<file path="src/rtl/regression_predictor_pkg.sv">
// Shared definitions for the regression predictor: FSM state encoding,
// default Q-format (Q10.10 in a 20-bit word), run length and accumulator width.
// Imported by regression_predictor and regression_predictor_line_eval.
package regression_predictor_pkg;

    localparam int Q_N         = 20;   // word width of x/y/beta/y_hat/residual/mse
    localparam int Q_F         = 10;   // fraction bits of every word
    localparam int SAMPLES_DEF = 150;  // samples per run, also the MSE divisor
    localparam int ACC_W_DEF   = 48;   // squared-error accumulator width

    typedef enum logic [1:0] {
        ST_IDLE   = 2'd0,
        ST_RUN    = 2'd1,
        ST_FINISH = 2'd2,
        ST_DONE   = 2'd3
    } state_t;

    // Largest positive value of an n-bit two's-complement word, used as the
    // MSE saturation ceiling.
    function automatic logic [Q_N-1:0] pos_max(input int n);
        logic [Q_N-1:0] v;
        v = '0;
        for (int i = 0; i < n - 1; i++) begin
            v[i] = 1'b1;
        end
        return v;
    endfunction

endpackage

</file>
<file path="src/rtl/regression_predictor_line_eval.sv">
// Purpose : combinational y_hat = beta0 + beta1*x, err = y - y_hat, sq = err^2.
// Latency : 0 cycles (pure combinational datapath).
// Backpressure: none; the caller decides when results are consumed.
// Ports: beta0/beta1/x/y are signed N-bit Q(N-F).F inputs; yhat/err are N-bit
//        wrapping results; sq is the full 2N-bit Q(2F) square of err.
module regression_predictor_line_eval
    import regression_predictor_pkg::*;
#(
    parameter int N = Q_N,
    parameter int F = Q_F
) (
    input  logic signed [N-1:0]   beta0,
    input  logic signed [N-1:0]   beta1,
    input  logic signed [N-1:0]   x,
    input  logic signed [N-1:0]   y,
    output logic signed [N-1:0]   yhat,
    output logic signed [N-1:0]   err,
    output logic signed [2*N-1:0] sq
);

    logic signed [2*N-1:0] prod;

    // Operands are sign-extended to the 2N-bit context before multiplying,
    // so the product is exact. Dropping the low F bits of a two's-complement
    // value rounds toward -inf, which is the intended truncation.
    assign prod = beta1 * x;
    assign yhat = beta0 + prod[N+F-1:F];
    assign err  = y - yhat;
    assign sq   = err * err;

endmodule

</file>
<file path="src/rtl/regression_predictor.sv">
// Purpose : evaluates a fitted line over SAMPLES (x,y) pairs, streams y_hat and
//           residual per sample, then reports the mean squared error.
// Latency : 1 cycle accept->out_valid; done 2 cycles after the final output pop.
// Backpressure: valid/ready both sides; in_ready drops while the output register
//           is full and not being popped, so nothing is lost or duplicated.
// Ports: clk/rst (async active-high); start + beta0_bus/beta1_bus latch the
//        coefficients; x_bus/y_bus/in_valid/in_ready input stream;
//        yhat_bus/err_bus/out_valid/out_ready output stream; mse_bus/busy/done status.
module regression_predictor
    import regression_predictor_pkg::*;
#(
    parameter int N       = Q_N,
    parameter int F       = Q_F,
    parameter int SAMPLES = SAMPLES_DEF,
    parameter int ACC_W   = ACC_W_DEF
) (
    input  logic         clk,
    input  logic         rst,
    input  logic         start,
    input  logic [N-1:0] beta0_bus,
    input  logic [N-1:0] beta1_bus,
    input  logic [N-1:0] x_bus,
    input  logic [N-1:0] y_bus,
    input  logic         in_valid,
    output logic         in_ready,
    output logic [N-1:0] yhat_bus,
    output logic [N-1:0] err_bus,
    output logic         out_valid,
    input  logic         out_ready,
    output logic [N-1:0] mse_bus,
    output logic         busy,
    output logic         done
);

    localparam int CNT_W = $clog2(SAMPLES + 1);

    state_t             state_q, state_d;
    logic [N-1:0]       beta0_q, beta0_d;
    logic [N-1:0]       beta1_q, beta1_d;
    logic [ACC_W-1:0]   acc_q, acc_d;
    logic [CNT_W-1:0]   acc_cnt_q, acc_cnt_d;
    logic [CNT_W-1:0]   pop_cnt_q, pop_cnt_d;
    logic               out_valid_q, out_valid_d;
    logic [N-1:0]       yhat_q, yhat_d;
    logic [N-1:0]       err_q, err_d;
    logic [N-1:0]       mse_q, mse_d;

    logic [N-1:0]       yhat_c;
    logic [N-1:0]       err_c;
    logic [2*N-1:0]     sq_c;
    logic [ACC_W-1:0]   sq_ext;
    logic [ACC_W-1:0]   q_c;
    logic [N-1:0]       mse_c;
    logic               in_ready_c;
    logic               accept;
    logic               pop;

    regression_predictor_line_eval #(
        .N (N),
        .F (F)
    ) u_line_eval (
        .beta0 (beta0_q),
        .beta1 (beta1_q),
        .x     (x_bus),
        .y     (y_bus),
        .yhat  (yhat_c),
        .err   (err_c),
        .sq    (sq_c)
    );

    assign sq_ext = {{(ACC_W - 2*N){sq_c[2*N-1]}}, sq_c};

    // Division by a constant; the accumulator is treated as unsigned.
    assign q_c = acc_q / ACC_W'(SAMPLES);

    always_comb begin
        mse_c = q_c[N+F-1:F];
        if (q_c >= (ACC_W'(1) << (N + F - 1))) begin
            mse_c = pos_max(N);
        end
    end

    // A pop frees the output register in the same cycle, so a new sample can
    // be accepted back-to-back while the downstream keeps out_ready high.
    assign in_ready_c = (state_q == ST_RUN) &&
                        (acc_cnt_q < CNT_W'(SAMPLES)) &&
                        (!out_valid_q || out_ready);
    assign accept     = in_valid && in_ready_c;
    assign pop        = out_valid_q && out_ready;

    always_comb begin
        state_d     = state_q;
        beta0_d     = beta0_q;
        beta1_d     = beta1_q;
        acc_d       = acc_q;
        acc_cnt_d   = acc_cnt_q;
        pop_cnt_d   = pop_cnt_q;
        out_valid_d = out_valid_q;
        yhat_d      = yhat_q;
        err_d       = err_q;
        mse_d       = mse_q;

        unique case (state_q)
            ST_IDLE, ST_DONE: begin
                if (start) begin
                    state_d     = ST_RUN;
                    beta0_d     = beta0_bus;
                    beta1_d     = beta1_bus;
                    acc_d       = '0;
                    acc_cnt_d   = '0;
                    pop_cnt_d   = '0;
                    out_valid_d = 1'b0;
                    mse_d       = '0;
                end
            end
            ST_RUN: begin
                if (pop) begin
                    pop_cnt_d   = pop_cnt_q + CNT_W'(1);
                    out_valid_d = 1'b0;
                    if (pop_cnt_q == CNT_W'(SAMPLES - 1)) begin
                        state_d = ST_FINISH;
                    end
                end
                if (accept) begin
                    acc_cnt_d   = acc_cnt_q + CNT_W'(1);
                    acc_d       = acc_q + sq_ext;
                    out_valid_d = 1'b1;
                    yhat_d      = yhat_c;
                    err_d       = err_c;
                end
            end
            ST_FINISH: begin
                mse_d   = mse_c;
                state_d = ST_DONE;
            end
            default: begin
                state_d = ST_IDLE;
            end
        endcase
    end

    always_ff @(posedge clk or posedge rst) begin
        if (rst) begin
            state_q     <= ST_IDLE;
            beta0_q     <= '0;
            beta1_q     <= '0;
            acc_q       <= '0;
            acc_cnt_q   <= '0;
            pop_cnt_q   <= '0;
            out_valid_q <= 1'b0;
            yhat_q      <= '0;
            err_q       <= '0;
            mse_q       <= '0;
        end else begin
            state_q     <= state_d;
            beta0_q     <= beta0_d;
            beta1_q     <= beta1_d;
            acc_q       <= acc_d;
            acc_cnt_q   <= acc_cnt_d;
            pop_cnt_q   <= pop_cnt_d;
            out_valid_q <= out_valid_d;
            yhat_q      <= yhat_d;
            err_q       <= err_d;
            mse_q       <= mse_d;
        end
    end

    assign in_ready  = in_ready_c;
    assign out_valid = out_valid_q;
    assign yhat_bus  = yhat_q;
    assign err_bus   = err_q;
    assign mse_bus   = mse_q;
    assign busy      = (state_q == ST_RUN) || (state_q == ST_FINISH);
    assign done      = (state_q == ST_DONE);

endmodule

</file>
<file path="config.mk">
export PLATFORM = ihp-sg13g2
export DESIGN_NAME = regression_predictor
export DESIGN_NICKNAME = d
export VERILOG_FILES = /design/src/rtl/regression_predictor_pkg.sv /design/src/rtl/regression_predictor_line_eval.sv /design/src/rtl/regression_predictor.sv
export SDC_FILE = /design/constraint.sdc
export NUM_CORES = 2
export LEC_CHECK = 0
export ABC_CLOCK_PERIOD_IN_PS = 35000
export BUFFER_PORTS_ARGS = -buffer_cell sg13g2_buf_2
export CAP_MARGIN = 15
export CORE_ASPECT_RATIO = 0.5
export CORE_UTILIZATION = 50
export CTS_BUF_LIST = sg13g2_buf_4
export CTS_CLUSTER_SIZE = 8
export DETAILED_ROUTE_END_ITERATION = 10
export GPL_ROUTABILITY_DRIVEN = 0
export GPL_TIMING_DRIVEN = 1
export PLACE_DENSITY_LB_ADDON = 0.12
export SLEW_MARGIN = 20
export SYNTH_ARGS = -nofsm -noshare
export SYNTH_HDL_FRONTEND = slang
export SYNTH_SLANG_ARGS = --single-unit
export TNS_END_PERCENT = 10
</file>
<file path="constraint.sdc">
create_clock -name clk -period 35 [get_ports clk]
set_clock_uncertainty 0.2 [all_clocks]
set_input_delay 8.75 -clock clk [delete_from_list [all_inputs] [get_ports clk]]
set_output_delay 8.75 -clock clk [all_outputs]
set_load 0.02 [all_outputs]
</file>
---- Word-level counts from Yosys, hierarchy flattened ----
Index checks and enable logic that the tools add are counted.
W data, S select, Z words.
word-level totals
  bits in registers ....................... 167
  input bits .............................. 85
  output and inout bits ................... 64
  word-level logic and storage cells ...... 66
operators by class
  add/sub/neg operators ................... 5
  multiply operators ...................... 2
  divide/modulo/power cells ............... 1
  order comparisons ....................... 2
  equal/unequal tests ..................... 9
  mux-type cells .......................... 19
  reduce and logical (&&, ||, !) cells .... 18
operators by type and width
  operator                 number
  $mux W48                 2
  $pmux W48 S2             1
  $add A48 B48 Y48         1
  $div A48 B8 Y48 const B  1
  $ge A48 B30 Y1 const B   1
  $mul A20 B20 Y40         1
  $mux W20                 2
  $pmux W20 S2             1
  $pmux W8 S2              2
  $mul A20 B20 Y30         1
  $mux W8                  3
  $add A20 B20 Y20         1
  $sub A20 B20 Y20         1
  $add A8 B1 Y8 const B    2
  $reduce_and A3 Y1        4
  $eq A8 B8 Y1 const B     1
  $lt A8 B8 Y1 const B     1
  $mux W2                  3
  $ne A2 B2 Y1 const B     3
  $pmux W2 S3              1
  $reduce_and A2 Y1        3
  $eq A2 B2 Y1 const B     2
  $logic_and A1 B1 Y1      4
  $reduce_bool A2 Y1       2
  other kinds (9)          12

---- Depth between registers and ports, before layout ----
  word-level depth ........................ 7
  mapped depth ............................ 147
  mapped depth without buffers ............ 84

---- Cells and area by module ----
From an unflattened synthesis, not the netlist that was laid out.
second synthesis, totals
  cell total of the unflattened synthesis .. 10306
  area total of the unflattened synthesis .. 112369.0 µm²
modules (own cells, without submodules)
  module                          times used  cells each  area an instance (µm²)  sequential area each (µm²)
  regression_predictor_line_eval  1           7266        74427.0                 0.0
  regression_predictor            1           3040        37942.1                 8132.1

---- Least setup slack after synthesis ----
Ideal clock, no wire load.
  kind .................................... input port to flip-flop
  start point ............................. input port x_bus[2]
  end point ............................... register acc_q[47]
  library setup time ...................... 124 ps
  data arrival time ....................... 20044 ps
  required time ........................... 34676 ps
  path slack .............................. 14632 ps
  stages .................................. 101
  path through ............................ buf_2 -> buf_4 -> nand2_1 -> xor2_1 -> xnor2_1 -> xnor2_1 -> o21ai_1 -> xnor2_1 -> xnor2_1 -> xnor2_1 -> xnor2_1 -> xnor2_1 -> nor4_1 -> o21ai_1 -> a221oi_1 -> a21oi_1 -> xnor2_1 -> a21oi_1 -> [65 not listed] -> nand3_1 -> a21oi_1 -> o21ai_1 -> a21oi_1 -> o21ai_1 -> a221oi_1 -> or4_1 -> buf_1 -> o21ai_1 -> nand3_1 -> a21oi_1 -> a221oi_1 -> o21ai_1 -> nand3_1 -> buf_1 -> nor2_1 -> xnor2_1 -> nor2_1
between the ends
  cells in the longest elaborated chain, start to end .. 7
RTL lines
  what                  line                                  text
  start, declared       regression_predictor.sv:22            input logic [N-1:0] x_bus,
  $mul A20 B20 Y30      regression_predictor_line_eval.sv:26  assign prod = beta1 * x;
  $add A20 B20 Y20      regression_predictor_line_eval.sv:27  assign yhat = beta0 + prod[N+F-1:F];
  $sub A20 B20 Y20      regression_predictor_line_eval.sv:28  assign err = y - yhat;
  $mul A20 B20 Y40      regression_predictor_line_eval.sv:29  assign sq = err * err;
  $add A48 B48 Y48      regression_predictor.sv:126           acc_d = acc_q + sq_ext;
  $mux W48              regression_predictor.sv:124           if (accept) begin
  $pmux W48 S2          regression_predictor.sv:103           unique case (state_q)
  end signal, assigned  regression_predictor.sv:147           acc_q <= '0;
  end signal, assigned  regression_predictor.sv:158           acc_q <= acc_d;
  end, declared         regression_predictor.sv:40            logic [ACC_W-1:0] acc_q, acc_d;
Every way passes these cells. The select of a mux whose other input is x is not followed.
A chain may end at the register's enable or synchronous reset.

---- Final worst setup path ----
  start point ............................. input port x_bus[4]
  end point ............................... register acc_q[47]
The elaborated chain is that of the path after synthesis.

==> impl_metrics.env <==
export IMPL_synth_compound_gate_area_share_pct=22.6
export IMPL_min_from="mse_bus[3]"
export IMPL_syn_to_final_growth_pct=-4.83
export IMPL_nWellTaps=0
export IMPL_yosys_mux_area_fraction_pct=3.87
export IMPL_worstHoldPathType="flop to flop"
export IMPL_synth_area_per_cell_um2=10.7
export IMPL_cts_setup_buffers=0
export IMPL_whs_path_depth=2
export IMPL_maxCapViolCount=0
export IMPL_final_cells=9045
export IMPL_fillCellCount=13091
export IMPL_min_to="mse_bus[3]"
export IMPL_synth_seq_cells=166
export IMPL_rows=84
export IMPL_overflow=0
export IMPL_yosys_area_share_simple_pct=30.2
export IMPL_fin_ws_ps=11930
export IMPL_outcome="finished, violations left"
export IMPL_syn_inst=9510
export IMPL_fin_crit_ps=23070
export IMPL_clk_pin_slew_ps=40
export IMPL_drive_above_1_share_pct=3.29
export IMPL_grt_pass1_vias=55907
export IMPL_port_buffers=147
export IMPL_dp_hpwl_um=190000
export IMPL_max_slew_margin_pct=74.3
export IMPL_cp_start_kind="input port"
export IMPL_finalSetupViolCount=0
export IMPL_cts_root_buffer="buf_4"
export IMPL_cts_htree_levels=5
export IMPL_core_um2=203000
export IMPL_cts_buffers_inserted=49
export IMPL_post_cts_resized=0
export IMPL_drv_fanout=1
export IMPL_syn_nets=9595
export IMPL_place_area_um2=96200
export IMPL_ys_types=45
export IMPL_final_area_um2=97000
export IMPL_crit_top_cell="xnor2_1"
export IMPL_drtIter0Drc=3402
export IMPL_dieWidth_um=673
export IMPL_yosys_area_share_xor_xnor_pct=23.0
export IMPL_r2r_slack_ps=14930
export IMPL_drt_pass1_iter_count=5
export IMPL_synth_top_flop_cell="dfrbpq_1"
export IMPL_critPathMaxFanout=8
export IMPL_ant_nets=0
export IMPL_critPathArrivalTime_ps=23270
export IMPL_fin_setup_tns_ps=0
export IMPL_clock_latency_ps=570
export IMPL_cts_sinks=166
export IMPL_synth_comb_area_leader="simple AND/OR/NAND/NOR gates"
export IMPL_cts_tree="done"
export IMPL_die_h_um=354
export IMPL_wl_per_cell_um=25.1
export IMPL_failed_checks="max-fanout violations"
export IMPL_antenna_found_initial=1
export IMPL_diodes=0
export IMPL_dp_cells=8990
export IMPL_yosys_warnings=1
export IMPL_period_share_pct=65.9
export IMPL_fp_dieArea_um2=239000
export IMPL_r2r_cells=99
export IMPL_clockBufferDepth=3
export IMPL_grt_pass1_wl_um=352000
export IMPL_pre_cts_ws_ps=11570
export IMPL_critPathKind="input port to flop"
export IMPL_regToRegStartpoint="acc_q[44]"
export IMPL_finalWirelength_um=227000
export IMPL_crit_required_ps=35190
export IMPL_drt_vias_per_instance=6.42
export IMPL_endpoint_kind="flop"
export IMPL_cpMaxStageDelayCell="nand4_1"
export IMPL_ios=149
export IMPL_netlist_area_um2=102000
export IMPL_start_util_pct=50.3
export IMPL_grtUsageTotal_pct=11.9
export IMPL_drc=0
export IMPL_rsz0062_at_grt="no"
export IMPL_slowest_delay_ps=360
export IMPL_num_vias=58085
export IMPL_maxSlewViolCount=0
export IMPL_finalNetCount=9126
export IMPL_timing_rr_end="mse_bus[0]"
export IMPL_max_freq_ghz=0.0433
export IMPL_worst_pin_slew_ps=645
export IMPL_cts_hold_buf=0
export IMPL_hold_violations=0
export IMPL_ys_seq_area_share_pct=7.98
export IMPL_grt_max_degree=17
sequential cells by signal, summed over array words and instances (netlist names):
name and cells:
yhat_bus 20, out_valid 1, acc_q 48, beta1_q 20, state_q 2, acc_cnt_q 8
mse_bus 19, err_bus 20, beta0_q 20, pop_cnt_q 8
layout make-up:
class / instances / area [µm²] / area share (%)
Multi-Input combinational cell: 7824 / 81200 / 83.7
Sequential cell: 166 / 8130 / 8.39
Timing Repair Buffer: 676 / 5170 / 5.33
Inverter: 323 / 1770 / 1.82
Clock buffer: 49 / 711 / 0.733
Clock inverter: 6 / 32.7 / 0.0337
Tie cell: 1 / 7.26 / 0.00748
logic make-up (layout without fill, tap and decap cells):
group / Yosys count / count (layout)
simple gates: 3696 / 3696
compound gates: 2298 / 2298
xor+xnor: 1616 / 1616
buf+inv: 1519 / 1054
mux: 214 / 214
flops: 166 / 166
other cells: 1 / 1
metrics by stage:
step | hold WS (ps) | utilization (%)
2_1_floorplan | 69.8 | -
3_3_place_gp | 68.8 | 47.5
3_5_place_dp | 72.0 | 47.5
4_1_cts | 84.0 | 47.9
5_1_grt | 99.4 | 47.9
6_report | 79.2 | 47.9
synth_stat cells (64+ instances only):
| cell type | instances | share of area [%] |
|---|---|---|
| buf_4 | 98 | 1.4 |
| nand2b_1 | 172 | 1.5 |
| nand3_1 | 263 | 2.3 |
| buf_2 | 179 | 1.6 |
| a221oi_1 | 146 | 2.1 |
| a22oi_1 | 140 | 1.5 |
| dfrbpq_1 | 166 | 8.0 |
| nor3_1 | 173 | 1.5 |
| buf_1 | 853 | 6.1 |
| a21o_1 | 256 | 3.2 |
| xnor2_1 | 1218 | 17 |
| a21oi_1 | 734 | 6.5 |
| or2_1 | 177 | 1.6 |
| mux2_1 | 203 | 3.6 |
| nor2_1 | 872 | 6.2 |
| nor2b_1 | 134 | 1.2 |
| inv_1 | 319 | 1.7 |
| and2_1 | 235 | 2.1 |
| nand2_1 | 1322 | 9.4 |
| buf_8 | 64 | 1.5 |
| o21ai_1 | 991 | 8.8 |
| xor2_1 | 398 | 5.7 |
layout by cell type (no fill, tap or decap), types with 11 or more instances in the layout:
cell type     n
a21o_1      256
a21oi_1     734
a21oi_2      29
a221oi_1    146
a22oi_1     140
and2_1      235
and3_1       61
and4_1       24
buf_1       529
buf_2       147
buf_4        49
dfrbpq_1    166
inv_1       325
mux2_1      203
nand2_1    1322
nand2_2      16
nand2b_1    172
nand3_1     263
nand3b_1     31
nand4_1      59
nor2_1      872
nor2b_1     134
nor3_1      173
nor3_2       11
nor4_1       40
o21ai_1     991
or2_1       177
or3_1        58
or4_1        17
xnor2_1    1218
xor2_1      398
per-layer routing:
metal,routed length (µm),vias up,track usage [%]
Metal1,-,30237,-
Metal4,9630,18,0.328
Metal5,156,-,0.0141
Metal3,106000,1278,20.5
Metal2,111000,26552,27.1
worst max-delay path by stage:
stage / end / from / slack (ps)
final: acc_q[47] / x_bus[4] / 11930
after global routing: acc_q[47] / x_bus[3] / 10370
after CTS: acc_q[47] / x_bus[3] / 12140
after detailed placement: acc_q[47] / x_bus[3] / 11570
after global placement: acc_q[43] / x_bus[3] / 11970
after floorplan: acc_q[47] / x_bus[2] / 14630
critical path: cells and delay by family:
kind                      cells  cell delay [ps]
and+or+nand+nor              20             2860
xor gates and xnor gates     25             4260
buffers and inverters         8             1510
AOI/OAI and AO/OA            39             5870
Power is left out: the tool's default activity adds up to more than one toggle a clock period on the data nets, which glitch-free logic cannot reach.
